===== src/rtl/maq_min_seg.sv =====
// MM:SS BCD time base: counts seconds/minutes and emits a one-cycle carry to the hour counter.
// Define MIN_SEG_PRESCALER_EN for the internal CLK_HZ prescaler; otherwise seconds advance on tick_in.
module maq_min_seg #(
`ifdef MIN_SEG_PRESCALER_EN
  parameter int CLK_HZ = 50_000_000,
`endif
  parameter int unsigned AJUSTE_CARRY = 1
) (
  input  logic       clk,
  input  logic       rst,
  input  logic       en,
  input  logic       ajuste_min,
  input  logic       zera_seg,
`ifndef MIN_SEG_PRESCALER_EN
  input  logic       tick_in,
`endif
  output logic [3:0] bcd_s_lsd,
  output logic [2:0] bcd_s_msd,
  output logic [3:0] bcd_m_lsd,
  output logic [2:0] bcd_m_msd,
  output logic       incrementa_hora,
  output logic       tick_1hz
);

  // Packed {msd[2:0], lsd[3:0]}; out-of-range digits behave as terminal so the count self-heals.
  function automatic logic [7:0] bcd_inc(input logic [6:0] v);
    logic [3:0] lsd;
    logic [2:0] msd;
    lsd = v[3:0];
    msd = v[6:4];
    if (lsd >= 4'd9) begin
      if (msd >= 3'd5) bcd_inc = {1'b1, 7'd0};
      else             bcd_inc = {1'b0, msd + 3'd1, 4'd0};
    end else begin
      bcd_inc = {1'b0, msd, lsd + 4'd1};
    end
  endfunction

  logic [6:0] sec_q, sec_d;
  logic [6:0] min_q, min_d;
  logic       ajuste_q;
  logic       inc_q, inc_d;
  logic       tick_q, tick_d;
  logic       tick;
  logic [7:0] sec_step, min_one, min_two;
  logic       mc, adj, wrap, carry;

`ifdef MIN_SEG_PRESCALER_EN
  localparam int CW = (CLK_HZ > 1) ? $clog2(CLK_HZ) : 1;
  localparam logic [CW-1:0] TC = CW'(CLK_HZ - 1);

  logic [CW-1:0] cnt_q, cnt_d;

  always_comb begin
    tick   = en && (cnt_q == TC);
    tick_d = tick && !zera_seg;
    cnt_d  = cnt_q;
    if (zera_seg)  cnt_d = '0;
    else if (tick) cnt_d = '0;
    else if (en)   cnt_d = cnt_q + 1'b1;
  end

  always_ff @(posedge clk) begin
    if (rst) cnt_q <= '0;
    else     cnt_q <= cnt_d;
  end
`else
  always_comb begin
    tick   = en && tick_in;
    tick_d = tick_in;
  end
`endif

  always_comb begin
    sec_step = bcd_inc(sec_q);
    min_one  = bcd_inc(min_q);
    min_two  = bcd_inc(min_one[6:0]);
    adj      = ajuste_min && !ajuste_q;
    mc       = tick && !zera_seg && sec_step[7];

    sec_d = sec_q;
    if (zera_seg)  sec_d = '0;
    else if (tick) sec_d = sec_step[6:0];

    // Carry and adjust in the same cycle advance the minutes by two.
    min_d = min_q;
    wrap  = 1'b0;
    if (mc && adj) begin
      min_d = min_two[6:0];
      wrap  = min_one[7] | min_two[7];
    end else if (mc || adj) begin
      min_d = min_one[6:0];
      wrap  = min_one[7];
    end

    carry = wrap && (mc || (AJUSTE_CARRY != 0));
    inc_d = carry && !inc_q;
  end

  always_ff @(posedge clk) begin
    if (rst) begin
      sec_q    <= '0;
      min_q    <= '0;
      ajuste_q <= 1'b0;
      inc_q    <= 1'b0;
      tick_q   <= 1'b0;
    end else begin
      sec_q    <= sec_d;
      min_q    <= min_d;
      ajuste_q <= ajuste_min;
      inc_q    <= inc_d;
      tick_q   <= tick_d;
    end
  end

  assign bcd_s_lsd       = sec_q[3:0];
  assign bcd_s_msd       = sec_q[6:4];
  assign bcd_m_lsd       = min_q[3:0];
  assign bcd_m_msd       = min_q[6:4];
  assign incrementa_hora = inc_q;
  assign tick_1hz        = tick_q;

endmodule


===== config.mk =====
export PLATFORM = asap7
export DESIGN_NAME = maq_min_seg
export DESIGN_NICKNAME = d
export VERILOG_FILES = /design/src/rtl/maq_min_seg.sv
export SDC_FILE = /design/constraint.sdc
export NUM_CORES = 1
export LEC_CHECK = 0
export BUFFER_PORTS_ARGS = -buffer_cell BUFx2_ASAP7_75t_R
export CAP_MARGIN = 10
export CORE_MARGIN = 0.5
export CORE_UTILIZATION = 40
export CORNER = WC
export DETAILED_ROUTE_END_ITERATION = 6
export PLACE_DENSITY_LB_ADDON = 0.15
export REMOVE_ABC_BUFFERS = 1
export SYNTH_ARGS = -nofsm -noshare
export SYNTH_HDL_FRONTEND = slang
export SYNTH_SLANG_ARGS = --single-unit

===== constraint.sdc =====
# times in ps, capacitances in fF
create_clock -name clk -period 754 [get_ports clk]
set_input_delay 75.4 -clock clk [delete_from_list [all_inputs] [get_ports clk]]
set_output_delay 75.4 -clock clk [all_outputs]
set_load 1 [all_outputs]

Yosys cells after proc, flatten, opt, wreduce, memory -nomap -nowiden
Index checks and enable logic that the tools add are counted.
{"block": "word_totals", "in_bits": 6, "ff_bits": 17, "output_inout_bits": 16, "elab_cells": 42}
{"block": "op_classes", "n_addsub": 6, "mux": 10, "n_bitwise": 1, "n_lt_le_gt_ge": 6, "n_reduce_logical": 13}
{"cell": "$mux W8", "n": 6}
{"cell": "$mux W7", "n": 2}
{"cell": "$add A4 B1 Y4 const B", "n": 3}
{"cell": "$ge A4 B4 Y1 const B", "n": 3}
{"cell": "$add A3 B1 Y3 const B", "n": 3}
{"cell": "$ge A3 B3 Y1 const B", "n": 3}
{"cell": "$logic_and A1 B1 Y1", "n": 6}
{"cell": "$logic_not A1 Y1", "n": 3}
{"cell": "$mux W1", "n": 2}
{"cell": "$reduce_and A2 Y1", "n": 1}
{"cell": "$reduce_bool A2 Y1", "n": 1}
{"cell": "$reduce_or A2 Y1", "n": 1}
{"cell": "$logic_or A1 B1 Y1", "n": 1}
{"cell": "$or A1 B1 Y1", "n": 1}

Depth between registers and ports, before layout
Gate-level depths: netlist (run 1).
{"block": "depth", "ltp_word": 9, "ltp_mapped": 6, "depth_no_buf": 5}

Least setup slack after synthesis (run 1)
Ideal clock, no wire load.
{"block": "synth_timing", "path_type": "register -> register", "startpoint": "register sec_q[5]", "endpoint": "register inc_q (netlist: incrementa_hora)", "required_ps": 724.0, "path_slack_ps": 341.1, "t_arrival_ps": 382.9, "period_less_slack_ps": 412.9, "setup_ps": 30.0, "stages_incl_launch_ff": 7, "n_path_buf": 1, "cell_sequence": "DFFHQNx1 AO211x2 OR5x1 BUFx6f AOI21x1 AND3x1 AND4x2"}
{"block": "synth_via", "elab_chain_len": 8, "word_cells_on_any_way": 9, "cone_classes": "order compare (1); mux (4); reduce/logical (4)"}
{"element": "start: declaration", "line_no": "39", "text": "logic [6:0] sec_q, sec_d;"}
{"element": "start signal: assignment", "line_no": "102", "text": "sec_q <= '0;"}
{"element": "start signal: assignment", "line_no": "108", "text": "sec_q <= sec_d;"}
{"element": "$ge A3 B3 Y1 (*)", "line_no": "32", "text": "if (msd >= 3'd5) bcd_inc = {1'b1, 7'd0};"}
{"element": "$mux W8 (*)", "line_no": "32"}
{"element": "$mux W8 (*)", "line_no": "31", "text": "if (lsd >= 4'd9) begin"}
{"element": "$logic_and A1 B1 Y1 (*)", "line_no": "79", "text": "mc = tick && !zera_seg && sec_step[7];"}
{"element": "$logic_or A1 B1 Y1", "line_no": "91", "text": "end else if (mc || adj) begin"}
{"element": "$mux W1", "line_no": "91"}
{"element": "$mux W1 (*)", "line_no": "88", "text": "if (mc && adj) begin"}
{"element": "$logic_and A1 B1 Y1 (*)", "line_no": "97", "text": "inc_d = carry && !inc_q;"}
{"element": "end signal: assignment", "line_no": "111", "text": "inc_q <= inc_d;"}
{"element": "end: declaration", "line_no": "42", "text": "logic inc_q, inc_d;"}
Mark *: on every way between the ends. The rest lies on a longest branch, timed or not.
A chain may end at the register's enable or synchronous reset.

Worst setup path in the final report (run 1)
Same ends and word-level chain as after synthesis.

==> results_dict.tcl, run 1 <==
set metrics [dict create \
    numCtsBuffers 3 \
    grt_pass1_wl_um 426 \
    remaining_drc_errors 0 \
    place_area_um2 17.03 \
    whs_path_depth 2 \
    diodes 0 \
    clk_pin_slew_ps 45 \
    routed_wirelength_um 253 \
    fin_ws_ps 304.6 \
    path_class "flip-flop to flip-flop" \
    detail-route-antenna-nets 0 \
    hold_viol_final 0 \
    power_frac_seq_pct 58.8 \
    rr_endpoint "incrementa_hora" \
    first_global_vias 1036 \
    r2r_slack_ps 305 \
    worstSetupEndpointType "flip-flop" \
    max-cap-violations 0 \
    firstDrtPassIters 2 \
    min_period_ps 449.4 \
    comb_power_share_pct 13.2 \
    p_leak_nw 226.4 \
    core_um2 35.93 \
    worstHoldStart "rst" \
    htree_levels 1 \
    required_ps 799 \
    syn2layout_area_growth_pct 16.13 \
    post-route-period-util_pct 59.60 \
    initial_utilization_pct 41.52 \
    p_sw_w 0.000009391 \
    clkPwrFrac_pct 28.0 \
    ff2ff_path_depth 5 \
    worstSkewPairLatency_ps 65 \
    slew-limit-headroom_pct 61.51 \
    synth_cell_type_count 31 \
    setup_violations 0 \
    cts_tree "done" \
    drt_iter0_markers 9 \
    wl_per_cell_um 1.383 \
    die_x_um 7.106 \
    synth_cells 120 \
    die_h_um 7.106 \
    cts_resized 0 \
    cts_hold_buf 0 \
    post-place-ws_ps 308.4 \
    clockBufferDepth 2 \
    avgSynthCellArea_um2 0.1243 \
    power_density_nw_per_um2 2165 \
    fp.dieArea_um2 50.50 \
    worstMarginPinSlew_ps 123.2 \
    port_buffers 21 \
    post-cts-setup-buffer-count 0 \
    overflow 0 \
    p_int_w 0.00002788 \
    yosysSeqAreaShare_pct 33.24 \
    drv_slew 0 \
    final_nets 146 \
    rsz0062_at_grt "no" \
    gp_congestion 0.4885 \
    synth_area_um2 14.92 \
    timing.hold.ws_ps 37.26 \
    fin_skew_ps 5.640 \
    yosysWarnings 1 \
    ir_drop_v 0.0007322 \
    core.rowCount 22 \
    design_area_um2 17.32 \
    grt_use_total_pct 6.660 \
    cts_sinks 17 \
    grt_max_degree 12 \
    cp-start-kind "flip-flop" \
    clock-root-buffer "BUFx2" \
    hold_path_end "min_q[6]" \
    tns_ps 0 \
    hp-class "primary input to flip-flop" \
    hpwl_um 191.9 \
    critical_path_arrival_ps 495 \
    via_per_inst 5.984 \
    fmax_ghz 2.225 \
    drive_gt1_share_pct 38.13 \
    status "finished, final reports clean" \
    reg2reg_from "sec_q[5]" \
    ys_ff_latch 17 \
    swShare_pct 25.05 \
    io_pins 22 \
    crit_path_max_fanout 8 \
    num_vias 1095 \
]
metrics by stage:
stage / instances / total power [W] / util [%]
2_1_floorplan: 114 / 0.00002634 / -
3_3_place_gp: 179 / 0.00002788 / 47.40
3_5_place_dp: 179 / 0.00002789 / 47.40
4_1_cts: 183 / 0.00003765 / 48.21
5_1_grt: 183 / 0.00003877 / 48.21
6_report: 183 / 0.00003749 / 48.21
power by group through the flow:
stage                      clock, W  combinational (W)  sequential [W]
after floorplan                   0         0.00000351       0.0000228
after global placement            0         0.00000496       0.0000229
after detailed placement          0         0.00000498       0.0000229
after CTS                 0.0000106         0.00000498       0.0000220
after global routing      0.0000115         0.00000522       0.0000221
final                     0.0000105         0.00000496       0.0000220
metal layers:
layer	share of wire (%)	wire length [um]	GRT usage (%)
M2	42	105	14.36
M4	4.7	12	1.602
M7	0	0	0
M3	49	123	13.26
M6	0	0	0
M5	4.3	11	3.229
cells in the mapped netlist, drive strengths merged:
cell type / n / share of area (%)
INV: 18 / 5.4
DFFHQN: 17 / 33
AO21: 10 / 5.9
AND2: 8 / 4.7
AOI21: 7 / 5.5
NAND2: 7 / 4.1
AND3: 6 / 3.5
BUF: 6 / 4.7
NOR2: 6 / 3.5
OA21: 6 / 4.1
AND4: 4 / 2.8
OR4: 4 / 2.9
OR5: 4 / 3.1
OA211: 3 / 2.3
AO31: 2 / 3.1
OR3: 2 / 1.2
XNOR2: 2 / 2.2
AND5: 1 / 0.78
AO211: 1 / 1.6
AO221: 1 / 0.98
AO22: 1 / 0.88
NOR3: 1 / 1.1
OAI21: 1 / 0.78
OR2: 1 / 0.59
XOR2: 1 / 1.1
cells by family after synthesis:
logic type      synth area share, %
compound gates                25.12
simple gates                  28.35
flops                         33.24
xor+xnor                      3.226
buf+inv                       10.07
registers in the layout, indices dropped and copies added, names as in the netlist:
register         cells
min_q                7
sec_q                7
ajuste_q             1
incrementa_hora      1
tick_1hz             1
cell type report:
class	instances	area, um^2
Fill cell	197	18.60
Multi-Input combinational cell	79	8.456
Sequential cell	17	4.957
Timing Repair Buffer	21	1.531
Tap cell	44	1.283
Inverter	18	0.8019
Clock buffer	4	0.2916
placed cells by master, fill, tap and decap left out, drive strengths merged:
cell and n:
AND2 8, AND3 6, AND4 4, AND5 1
AO21 10, AO211 1, AO22 1, AO221 1
AO31 2, AOI21 7, BUF 25, DFFHQN 17
INV 18, NAND2 7, NOR2 6, NOR3 1
OA21 6, OA211 3, OAI21 1, OR2 1
OR3 2, OR4 4, OR5 4, XNOR2 2
XOR2 1
critical path: stages, from the launching register on:
cell and delay (ps):
DFFHQNx1 117, AO211x2 48, OR5x1 111, AOI21x1 51, AND3x1 50, AND4x2 51
worst max-delay path by stage:
stage | start | to | cells after the start
6_report | sec_q[5] | incrementa_hora | 5
5_1_grt | sec_q[6] | min_q[6] | 5
4_1_cts | sec_q[5] | incrementa_hora | 5
3_5_place_dp | sec_q[6] | incrementa_hora | 5
3_3_place_gp | sec_q[6] | incrementa_hora | 5
2_1_floorplan | sec_q[5] | incrementa_hora | 5
(Power assumes the default switching activity.)
==> inputs of run 2 (changes only) <==
==> constraint.sdc (replaced) <==
# times in ps, capacitances in fF
create_clock -name clk -period 390 [get_ports clk]
set_input_delay 39 -clock clk [delete_from_list [all_inputs] [get_ports clk]]
set_output_delay 39 -clock clk [all_outputs]
set_load 1 [all_outputs]
==> run 2 against run 1 <==
  * Critical path depth rose by 1
  * Utilization rose by 5.4 points
  * Clock power increased to 2.7 times the previous value
  * Maximum frequency increased by 16%
  * Highest routed layer unchanged
  * Worst hold slack worse by 34 ps
  * Largest power group unchanged
  * Critical endpoint is now min_q[1]
  * Sequential share of layout area fell by 2.9 points
  * Final cell count up 13%
  * Routed wire length grew 5.1%
  * Count of clock-buffer cells in the layout is the same
  * Combinational power rose by 140%
  * Sequential power is 90% higher
  * Total power rose by 120%
==> results_dict.tcl, run 2 (same netlist as run 1, synthesis figures left out) <==
set metrics [dict create \
    syn2layout_area_growth_pct 29.23 \
    final_cell_mix "BUFx2, INVx1, DFFHQNx1, AO21x1" \
    path_class "flip-flop to flip-flop" \
    firstDrtPassIters 2 \
    final_common_cell "BUFx2" \
    min_period_ps 388.7 \
    fin_ws_ps 1.314 \
    fmax_ghz 2.573 \
    setup_violations 0 \
    clkPwrFrac_pct 34.3 \
    first_global_vias 1123 \
    comb_power_share_pct 14.7 \
    reg2reg_from "sec_q[1]" \
    post-place-ws_ps -15.41 \
    die_x_um 7.106 \
    post-route-period-util_pct 99.66 \
    port_buffers 21 \
    final_nets 170 \
    critical_path_arrival_ps 437 \
    diodes 0 \
    m4_length_um 14 \
    worstHoldStart "tick_in" \
    grt_pass1_wl_um 450 \
    drive_gt1_share_pct 47.24 \
    ff2ff_path_depth 6 \
    whs_path_depth 2 \
    num_vias 1181 \
    top_regs "min_q: 7 flops, sec_q: 7 flops" \
    hp-class "primary input to flip-flop" \
    detail-route-antenna-nets 0 \
    cts_sinks 17 \
    core.rowCount 22 \
    numCtsBuffers 3 \
    ir_drop_v 0.001314 \
    via_per_inst 5.705 \
    worstSkewPairLatency_ps 68 \
    worstMarginPinSlew_ps 122.7 \
    die_h_um 7.106 \
    cp-start-kind "flip-flop" \
    max-cap-violations 0 \
    r2r_slack_ps 1 \
    routed_wirelength_um 266 \
    drt_iter0_markers 19 \
    rsz0062_at_grt "yes" \
    swShare_pct 24.57 \
    rr_endpoint "min_q[1]" \
    hold_viol_final 0 \
    fp.dieArea_um2 50.50 \
    slew-limit-headroom_pct 61.67 \
    wl_per_cell_um 1.285 \
    remaining_drc_errors 0 \
    p_leak_nw 264.2 \
    regArea_um2 4.957 \
    place_area_um2 18.34 \
    power_density_nw_per_um2 4266 \
    io_pins 22 \
    clockBufferDepth 2 \
    required_ps 438 \
    clock-root-buffer "BUFx2" \
    hold_path_end "tick_1hz" \
    gp_congestion 0.4906 \
    htree_levels 1 \
    drt-m2-wl_um 111 \
    hpwl_um 203.5 \
    crit_path_max_fanout 5 \
    core_um2 35.93 \
    status "finished, final reports clean" \
    multi_input_comb_area_um2 8.515 \
    grt_use_total_pct 7.127 \
    power_frac_seq_pct 50.9 \
    cts_tree "done" \
    fin_skew_ps 6.090 \
    worstSetupEndpointType "flip-flop" \
    grt_max_degree 12 \
    drv_slew 0 \
    nFillCells 192 \
    initial_utilization_pct 41.52 \
    overflow 0 \
    p_int_w 0.00006176 \
    p_sw_w 0.00002020 \
    clk_pin_slew_ps 51 \
    design_area_um2 19.27 \
    wl_m3_um 130 \
]
==> run 2: layout make-up <==
cell class	instances	share of cell area, %
multi-input combinational	79	44.18
sequential	17	25.72
timing repair buffer	45	17.10
tap	44	6.657
inverter	18	4.160
clock buffer	4	2.194
==> run 2: per-layer routing <==
| layer | share of wire, % | up-vias | track usage, % |
|---|---|---|---|
| M3 | 49 | 54 | 14.37 |
| M7 | 0 | - | 0 |
| M1 | - | 502 | - |
| M6 | 0 | 0 | 0 |
| M5 | 3.8 | 0 | 2.511 |
| M2 | 42 | 612 | 15.62 |
| M4 | 5.3 | 13 | 2.108 |
==> run 2: power by group through the flow <==
stage / Clock (W) / Sequential, W / Combinational, W
6_report: 0.0000282 / 0.0000419 / 0.0000121
3_5_place_dp: 0 / 0.0000436 / 0.0000115
3_3_place_gp: 0 / 0.0000436 / 0.0000114
5_1_grt: 0.0000291 / 0.0000419 / 0.0000128
4_1_cts: 0.0000281 / 0.0000419 / 0.0000120
2_1_floorplan: 0 / 0.0000441 / 0.00000666
==> run 2: through the flow <==
stage | power, W | util [%] | setup TNS, ps | hold slack (ps) | cells
6_report | 0.00008223 | 53.65 | 0 | 3.189 | 207
3_5_place_dp | 0.00005511 | 51.06 | -34.04 | 79.56 | 197
4_1_cts | 0.00008206 | 53.29 | -1.002 | 4.554 | 206
3_3_place_gp | 0.00005499 | 51.06 | -17.78 | 78.36 | 197
2_1_floorplan | 0.00005076 | - | -123.3 | 30.32 | 114
5_1_grt | 0.00008385 | 53.65 | -14.71 | 4.050 | 207
==> run 2: timing repair <==
action / CTS / global route
setup endpoints to repair: 5 / 3
setup buffers: 2 / 1
hold buffers: 3 / 0
gates resized for setup: 1 / 1
pin swaps: 7 / 0
hold endpoints to repair: 2 / 0
==> run 2: worst max-delay path by stage <==
stage	end	slack, ps	start	cells after the start
floorplan	incrementa_hora	-33	sec_q[5]	5
global placement	min_q[2]	-11	sec_q[4]	6
detailed placement	min_q[2]	-15	sec_q[6]	6
CTS	min_q[1]	-1	sec_q[1]	6
global route	min_q[1]	-12	sec_q[1]	6
finish	min_q[1]	1	sec_q[1]	6
==> run 2: critical path, cell delays in order, from the launching register on <==
cell and delay (ps):
DFFHQNx1 91, AND3x1 39, OR5x1 97, BUFx3 43, NAND2x1 17, AND5x1 55
AO21x1 26
==> inputs of run 3 (changes only) <==
--- a/config.mk
+++ b/config.mk
@@ -11,7 +11,6 @@
 export CORE_UTILIZATION = 40
 export CORNER = WC
 export DETAILED_ROUTE_END_ITERATION = 6
-export PLACE_DENSITY_LB_ADDON = 0.15
 export REMOVE_ABC_BUFFERS = 1
 export SYNTH_ARGS = -nofsm -noshare
 export SYNTH_HDL_FRONTEND = slang
==> run 3 against run 2 <==
  * Clock power shrank 26%
  * Final cell count down 0.48%
  * Die area stayed put
  * Sequential cell count did not move
  * Sequential power is essentially flat
  * Register-to-register slack is essentially flat
  * First-iteration DRC count down 42%
  * Routed wire length is 1.9% lower
  * Critical path type unchanged
  * Critical endpoint is now incrementa_hora
  * Worst setup slack worse by 0.16 ps
  * Design area is 0.91% lower
  * Worst hold slack better by 2.2 ps
  * Clock skew fell by 0.85 ps
==> results_dict.tcl, run 3 (same netlist as run 1, synthesis figures left out) <==
set metrics [dict create \
    status "finished, final reports clean" \
    cp_slowest_cell "DFFHQNx1" \
    num_vias 1184 \
    gp_congestion 0.4820 \
    whs_path_depth 2 \
    numCtsBuffers 3 \
    grt_max_degree 12 \
    final_common_cell "BUFx2" \
    grt_use_total_pct 7.020 \
    initial_utilization_pct 41.52 \
    worstHoldStart "tick_in" \
    firstDrtPassIters 3 \
    routed_wirelength_um 261 \
    io_pins 22 \
    core_um2 35.93 \
    htree_levels 1 \
    worstSetupEndpointType "flip-flop" \
    design_area_um2 19.10 \
    r2r_slack_ps 1 \
    clockBufferDepth 2 \
    path_class "flip-flop to flip-flop" \
    diodes 0 \
    post-route-period-util_pct 99.70 \
    drive_gt1_share_pct 47.53 \
    reg2reg_from "sec_q[1]" \
    max-cap-violations 0 \
    core.rowCount 22 \
    port_buffers 21 \
    overflow 0 \
    setup_violations 0 \
    fin_skew_ps 5.235 \
    worstMarginPinSlew_ps 128.4 \
    fmax_ghz 2.572 \
    final_nets 169 \
    cts_sinks 17 \
    clk_pin_slew_ps 47 \
    top_regs "min_q: 7 flops, sec_q: 7 flops" \
    power_density_nw_per_um2 3894 \
    first_global_vias 1126 \
    worstSkewPairLatency_ps 65 \
    hp-class "primary input to flip-flop" \
    die_x_um 7.106 \
    hold_path_end "tick_1hz" \
    required_ps 435 \
    rr_endpoint "incrementa_hora" \
    p_leak_nw 262.5 \
    ff2ff_path_depth 6 \
    cp-start-kind "flip-flop" \
    cts_tree "done" \
    clock-root-buffer "BUFx2" \
    min_period_ps 388.8 \
    detail-route-antenna-nets 0 \
    drv_slew 0 \
    die_h_um 7.106 \
    hpwl_um 203.9 \
    grt_pass1_wl_um 445 \
    crit_path_max_fanout 4 \
    wl_per_cell_um 1.267 \
    tns_ps 0 \
    drt_iter0_markers 11 \
    rsz0062_at_grt "yes" \
    slowest_delay_ps 91 \
    ir_drop_v 0.001213 \
    hold_viol_final 0 \
    critical_path_arrival_ps 434 \
    cp_cell_sequence "AND3x2 -> OR5x1 -> BUFx6f -> AOI21x1 -> AND3x1 -> AND4x2" \
    place_area_um2 18.27 \
    syn2layout_area_growth_pct 28.06 \
    slew-limit-headroom_pct 59.89 \
    remaining_drc_errors 0 \
    fp.dieArea_um2 50.50 \
    final_cell_mix "BUFx2, INVx1, DFFHQNx1, AO21x1, AND2x2" \
    via_per_inst 5.748 \
]
[run 3: where the power goes]
part | leakage [nW] | internal [W] | switching (W)
sequential | 44.0 | 0.0000413 | 0.000000562
combinational | 215 | 0.00000563 | 0.00000587
clock | 3.77 | 0.00000813 | 0.0000126
[run 3: cell type report]
type,count,area (um^2)
multi-input cells,79,8.471
flip-flops and latches,17,4.957
fillers,214,16.83
inverters,18,0.8019
repair buffers,44,3.295
clock buffers,4,0.2916
well taps,44,1.283
[run 3: critical path: cells and delay by family, from the launching register on]
family,cells,cell delay (ps)
compound gates,1,19
simple gates,4,222
buf+inv,1,37
flops,1,91
[run 3: routing by layer]
metal	GRT usage [%]	vias to the layer above	share of wire, %	routed length (um)
M7	0	-	0	0
M6	0	0	0	0
M5	2.511	0	2.7	7
M4	2.192	16	6.9	18
M3	14.04	54	50	130
M2	15.37	614	40	105
M1	-	500	-	-
[run 3: metrics by stage]
| stage | setup WS, ps | total power, W | hold slack [ps] | cells | util, % |
|---|---|---|---|---|---|
| 2_1_floorplan | -32.81 | 0.00005076 | 30.32 | 114 | - |
| 3_3_place_gp | -11.01 | 0.00005481 | 78.23 | 196 | 50.85 |
| 3_5_place_dp | -15.64 | 0.00005495 | 79.26 | 196 | 50.85 |
| 4_1_cts | -0.4170 | 0.00007499 | 3.952 | 206 | 53.17 |
| 5_1_grt | -8.233 | 0.00007686 | 1.333 | 206 | 53.17 |
| 6_report | 1.151 | 0.00007437 | 5.397 | 206 | 53.17 |
[run 3: how the worst max path moves through the flow]
| stage | from | slack, ps | end |
|---|---|---|---|
| detailed placement | sec_q[6] | -16 | min_q[2] |
| global route | sec_q[1] | -8 | incrementa_hora |
| CTS | sec_q[1] | -0.4 | incrementa_hora |
| global placement | sec_q[6] | -11 | min_q[2] |
| floorplan | sec_q[5] | -33 | incrementa_hora |
| finish | sec_q[1] | 1 | incrementa_hora |
[run 3: what timing repair did]
item / in CTS / in global routing
setup endpoints to repair: 5 / 6
setup buffers: 3 / 0
resized for setup: 1 / 0
endpoints found under the hold margin: 2 / 0
pin swaps: 3 / 3
hold buffers: 3 / 0
